**src/rtl/shift_deser_pkg.sv**
```systemverilog
// Shared constants for the shift_deser serial word receiver.
package shift_deser_pkg;

  typedef enum logic {
    ST_IDLE  = 1'b0,
    ST_SHIFT = 1'b1
  } state_e;

  localparam logic DIR_LSB_FIRST = 1'b0;
  localparam logic DIR_MSB_FIRST = 1'b1;

endpackage

```
**src/rtl/shift_deser_core.sv**
```systemverilog
// Bidirectional serial-in shift register with a bit counter.
// word is the next shift value, so the top can capture the completed word on the final edge.
module shift_deser_core
  import shift_deser_pkg::*;
#(
  parameter int unsigned WIDTH = 4
) (
  input  logic             CLK,
  input  logic             RST,
  input  logic             clr,
  input  logic             en,
  input  logic             dir,
  input  logic             sin,
  output logic [WIDTH-1:0] word,
  output logic             done
);

  localparam int unsigned CW = $clog2(WIDTH + 1);

  logic [WIDTH-1:0] sr_q, sr_d;
  logic [CW-1:0]    cnt_q, cnt_d;
  logic             shift;

  assign shift = en && !clr;

  always_comb begin
    sr_d = (dir == DIR_MSB_FIRST) ? {sr_q[WIDTH-2:0], sin} : {sin, sr_q[WIDTH-1:1]};
    done = shift && (cnt_q == CW'(WIDTH - 1));
    word = sr_d;

    cnt_d = cnt_q;
    if (clr) begin
      cnt_d = '0;
    end else if (en) begin
      cnt_d = done ? '0 : cnt_q + CW'(1);
    end
  end

  always_ff @(posedge CLK) begin
    if (RST) begin
      sr_q  <= '0;
      cnt_q <= '0;
    end else begin
      cnt_q <= cnt_d;
      if (shift) begin
        sr_q <= sr_d;
      end
    end
  end

endmodule

```
**src/rtl/shift_deser.sv**
```systemverilog
// Serial-in, parallel-out word receiver with a double-buffered valid/ready output
// and a sticky overrun flag for words dropped while the holding register is full.
module shift_deser
  import shift_deser_pkg::*;
#(
  parameter int unsigned WIDTH = 4
) (
  input  logic             CLK,
  input  logic             RST,
  input  logic             START,
  input  logic             DIR,
  input  logic             SIN,
  input  logic             SIN_VALID,
  output logic [WIDTH-1:0] DOUT,
  output logic             DOUT_VALID,
  input  logic             DOUT_READY,
  output logic             BUSY,
  output logic             OVERRUN,
  input  logic             CLR_OVR
);

  state_e           state_q, state_d;
  logic             dir_q;
  logic [WIDTH-1:0] dout_q;
  logic             dout_valid_q;
  logic             busy_q;
  logic             overrun_q;

  logic [WIDTH-1:0] word;
  logic             done;
  logic             shift_en;
  logic             accept;
  logic             drop;

  // START wins over SIN_VALID, so a START cycle never shifts.
  assign shift_en = (state_q == ST_SHIFT) && SIN_VALID && !START;

  shift_deser_core #(
    .WIDTH(WIDTH)
  ) u_core (
    .CLK (CLK),
    .RST (RST),
    .clr (START),
    .en  (shift_en),
    .dir (dir_q),
    .sin (SIN),
    .word(word),
    .done(done)
  );

  // A completed word is taken if the holding register is empty or being drained this cycle.
  assign accept = done && (!dout_valid_q || DOUT_READY);
  assign drop   = done && dout_valid_q && !DOUT_READY;

  always_comb begin
    state_d = state_q;
    unique case (state_q)
      ST_IDLE:  if (START) state_d = ST_SHIFT;
      ST_SHIFT: if (!START && done) state_d = ST_IDLE;
      default:  state_d = ST_IDLE;
    endcase
  end

  always_ff @(posedge CLK) begin
    if (RST) begin
      state_q      <= ST_IDLE;
      dir_q        <= DIR_LSB_FIRST;
      dout_q       <= '0;
      dout_valid_q <= 1'b0;
      busy_q       <= 1'b0;
      overrun_q    <= 1'b0;
    end else begin
      state_q <= state_d;
      busy_q  <= (state_d == ST_SHIFT);
      if (START) begin
        dir_q <= DIR;
      end

      if (accept) begin
        dout_q       <= word;
        dout_valid_q <= 1'b1;
      end else if (dout_valid_q && DOUT_READY) begin
        dout_valid_q <= 1'b0;
      end

      if (drop) begin
        overrun_q <= 1'b1;
      end else if (CLR_OVR) begin
        overrun_q <= 1'b0;
      end
    end
  end

  assign DOUT       = dout_q;
  assign DOUT_VALID = dout_valid_q;
  assign BUSY       = busy_q;
  assign OVERRUN    = overrun_q;

endmodule
```
**config.mk**
```make
export PLATFORM = asap7
export DESIGN_NAME = shift_deser
export DESIGN_NICKNAME = d
export VERILOG_FILES = /design/src/rtl/shift_deser_pkg.sv /design/src/rtl/shift_deser_core.sv /design/src/rtl/shift_deser.sv
export SDC_FILE = /design/constraint.sdc
export NUM_CORES = 1
export LEC_CHECK = 0
export ABC_AREA = 1
export BUFFER_PORTS_ARGS = -buffer_cell BUFx4_ASAP7_75t_R
export CAP_MARGIN = 10
export CORE_UTILIZATION = 54
export CORNER = BC
export DETAILED_ROUTE_END_ITERATION = 6
export MAX_ROUTING_LAYER = M5
export PLACE_DENSITY_LB_ADDON = 0.2
export SKIP_LAST_GASP = 1
export SLEW_MARGIN = 10
export SYNTH_ARGS = -nofsm -noshare
export SYNTH_HDL_FRONTEND = slang
export SYNTH_SLANG_ARGS = --single-unit
```
**constraint.sdc**
```tcl
# times in ps, capacitances in fF
create_clock -name CLK -period 180 [get_ports CLK]
set_clock_uncertainty 5 [all_clocks]
set_input_delay 9 -clock CLK [delete_from_list [all_inputs] [get_ports CLK]]
set_output_delay 9 -clock CLK [all_outputs]
set_load 2 [all_outputs]
```
==> results by group <==
Status
  • Status: finished clean

Global routing
  • First-pass GRT wire length: 291 um
  • Vias in the first global route: 737
  • Gr usage total: 7.17%
  • Largest net degree at the start of global routing: 10
  • Overflow after GRT: 0

Routing
  • 1st-iter DRT viols: 2
  • Antenna viol nets, final: 0
  • Via total after detailed routing: 720
  • Total iterations of the first detailed-routing run: 2
  • Post-DR vias/cell: 5.22
  • # DRC: 0
  • Avg WL per Cell: 1.19 um
  • Final wirelength: 164 um

Pwr
  • Total leakage power: 7.85 nW
  • Total Power: 234 uW
  • Pwr Density: 16600 nW/um^2
  • Worst IR Drop VDD: 0.00478 V

Clock tree
  • Clock tree buffer depth: 2
  • Clk Latency, worst-skew pair: 32 ps
  • Reg clk slew, reported paths: 19 ps
  • CTS HTree Levels: 1
  • Clk sink count: 15
  • Post-CTS Setup Bufs: 0
  • Root buf cell: BUFx2
  • Post-cts resize count: 0
  • Cts bufs inserted: 3
  • CTS tree: built

Setup path
  • Critical Path Start Type: register
  • Worst path required time: 199 ps
  • RR Startpoint: BUSY
  • CP endpoint: u_core.sr_q[2]
  • Max Fanout on Critical Path: 6
  • Reg2Reg Depth: 5
  • FF-to-FF setup slack: 32 ps
  • Arrival time worst endpoint: 167 ps
  • Critical path type: reg2reg
  • Crit path capture type: register
  • R2r endpoint: u_core.sr_q[2]
  • Setup crit start: BUSY

Place
  • Post-place setup slack: 29.4 ps
  • GPL Wtd Cong: 0.521
  • Placed wire-length estimate: 130 um
  • Port Buffers: 14
  • Placed cell count: 128
  • Placement Cell Area: 13.4 um^2

Yosys
  • Area share of the leading cell type in the synthesized netlist: 39.4%
  • Compound-Gate Fraction of Synth Area: 27.4%
  • Syn Area/Cell: 0.134 um^2
  • Top_reg_cell synth: DFFHQNx1
  • Post-Syn Nets: 91
  • Xor/xnor share of the synthesized area: 0%
  • Most area-hungry cell type in the Yosys netlist: DFFHQNx1
  • Yosys reg bits: 15
  • Top post-synthesis cells by area: DFFHQNx1, AOI21x1, OAI21x1
  • Post-synthesis sequential area ratio: 39.4%
  • Adder-cell share of the synthesized area: 0%
  • Synth Warn #: 1
  • Post-synth top cells: DFFHQNx1, INVx1, AOI21x1, OAI21x1, NAND2x1
  • Ys async rst share: 0%
  • Simple-gate share of the synthesized area: 26.0%
  • Unique masters post-synth: 18
  • Mapped cell area: 11.1 um^2
  • Largest family of logic cells by synthesized area: compound AO/OA/AOI/OAI gates
  • Mapped Cells: 83

Floorplan
  • Width of the die: 6.54 um
  • Io pins: 15
  • Initial Utilization: 57.4%
  • Row count: 16
  • Core area: 19.4 um^2
  • Die Y: 6.54 um
  • Die area: 42.7 um^2

Timing
  • Tightest Pin Transition: 75.8 ps
  • Setup Viol. Count Final: 0
  • Max-slew violations: 0
  • TNS Setup: 0 ps
  • Max Clk Rate: 6.77 GHz
  • Final number of hold-violating endpoints: 0
  • Rel. slew slack: 76.3%
  • RSZ-0062 raised after global routing: no
  • Final worst path period need: 148 ps
  • Setup slack after layout: 32.2 ps
  • Min Hold Slack: 5.35 ps
  • Fin crit share: 82.1%

Cells and area
  • Share of cells above drive strength 1: 31.1%
  • Area Overhead vs Synth: 27.3%
  • Design area: 14.1 um^2
  • Diodes inserted: 0
  • Final net count: 115
  • Post-layout util: 73.0%
  • Final std cells w/o fill: 138

Min path
  • Hold Path Stages: 4
  • Hold crit path type: in2reg

Run
  • Max-cap check violation count: 0
critical path, stage by stage (launching register included):
cell	delay [ps]
DFFHQNx1	56
NOR2x2	16
NAND2x2	19
BUFx3	22
OAI21x1	9
AOI21x1	11
flip-flops by register name (all words and copies together), names as in the netlist:
signal and count:
OVERRUN 1, BUSY 1, u_core.cnt_q 3, DOUT_VALID 1, DOUT 4, dir_q 1, u_core.sr_q 4
layout make-up:
class	count	area, um^2
timing repair buffer	21	1.95
sequential	15	4.37
tap	32	0.933
multi-input combinational	51	5.93
fill	100	5.22
clock buffer	4	0.292
inverter	15	0.656
worst min-delay path by stage:
stage,from,to,slack (ps)
detailed placement,RST,DOUT[0],22
floorplan,START,u_core.cnt_q[1],12
finish,CLR_OVR,OVERRUN,5
global placement,RST,DOUT[3],22
global route,CLR_OVR,OVERRUN,4
CTS,CLR_OVR,OVERRUN,5
logic make-up after synthesis:
| family | after synthesis |
|---|---|
| AND/OR/NAND/NOR | 25 |
| flip-flops | 15 |
| AO/OA/AOI/OAI | 26 |
| buffers and inverters | 17 |
placed cells by master, fill, tap and decap left out, drive strengths merged:
cell type  instances
AND3               1
AO21               1
AOI21             11
AOI211             1
BUF               25
DFFHQN            15
INV               15
NAND2              9
NAND3              4
NOR2               7
NOR3               2
OA21               1
OA211              1
OAI21             11
OR2                1
OR4                1
power breakdown:
part / internal [mW] / switching, mW / total, mW
logic: 0.0142 / 0.0168 / 0.0310
registers: 0.128 / 0.00567 / 0.134
clock network: 0.0296 / 0.0394 / 0.0690
layer usage:
metal	wire, um	GRT usage, %
M2	60	9.98
M3	85	11.3
M4	13	3.00
M5	4	2.56
M6	0	-
M7	0	-
what timing repair did:
action                     CTS  global route
hold buffers                 6             0
setup endpoints to repair    0             0
hold endpoints to repair     9             0
(Power assumes the default switching activity.)
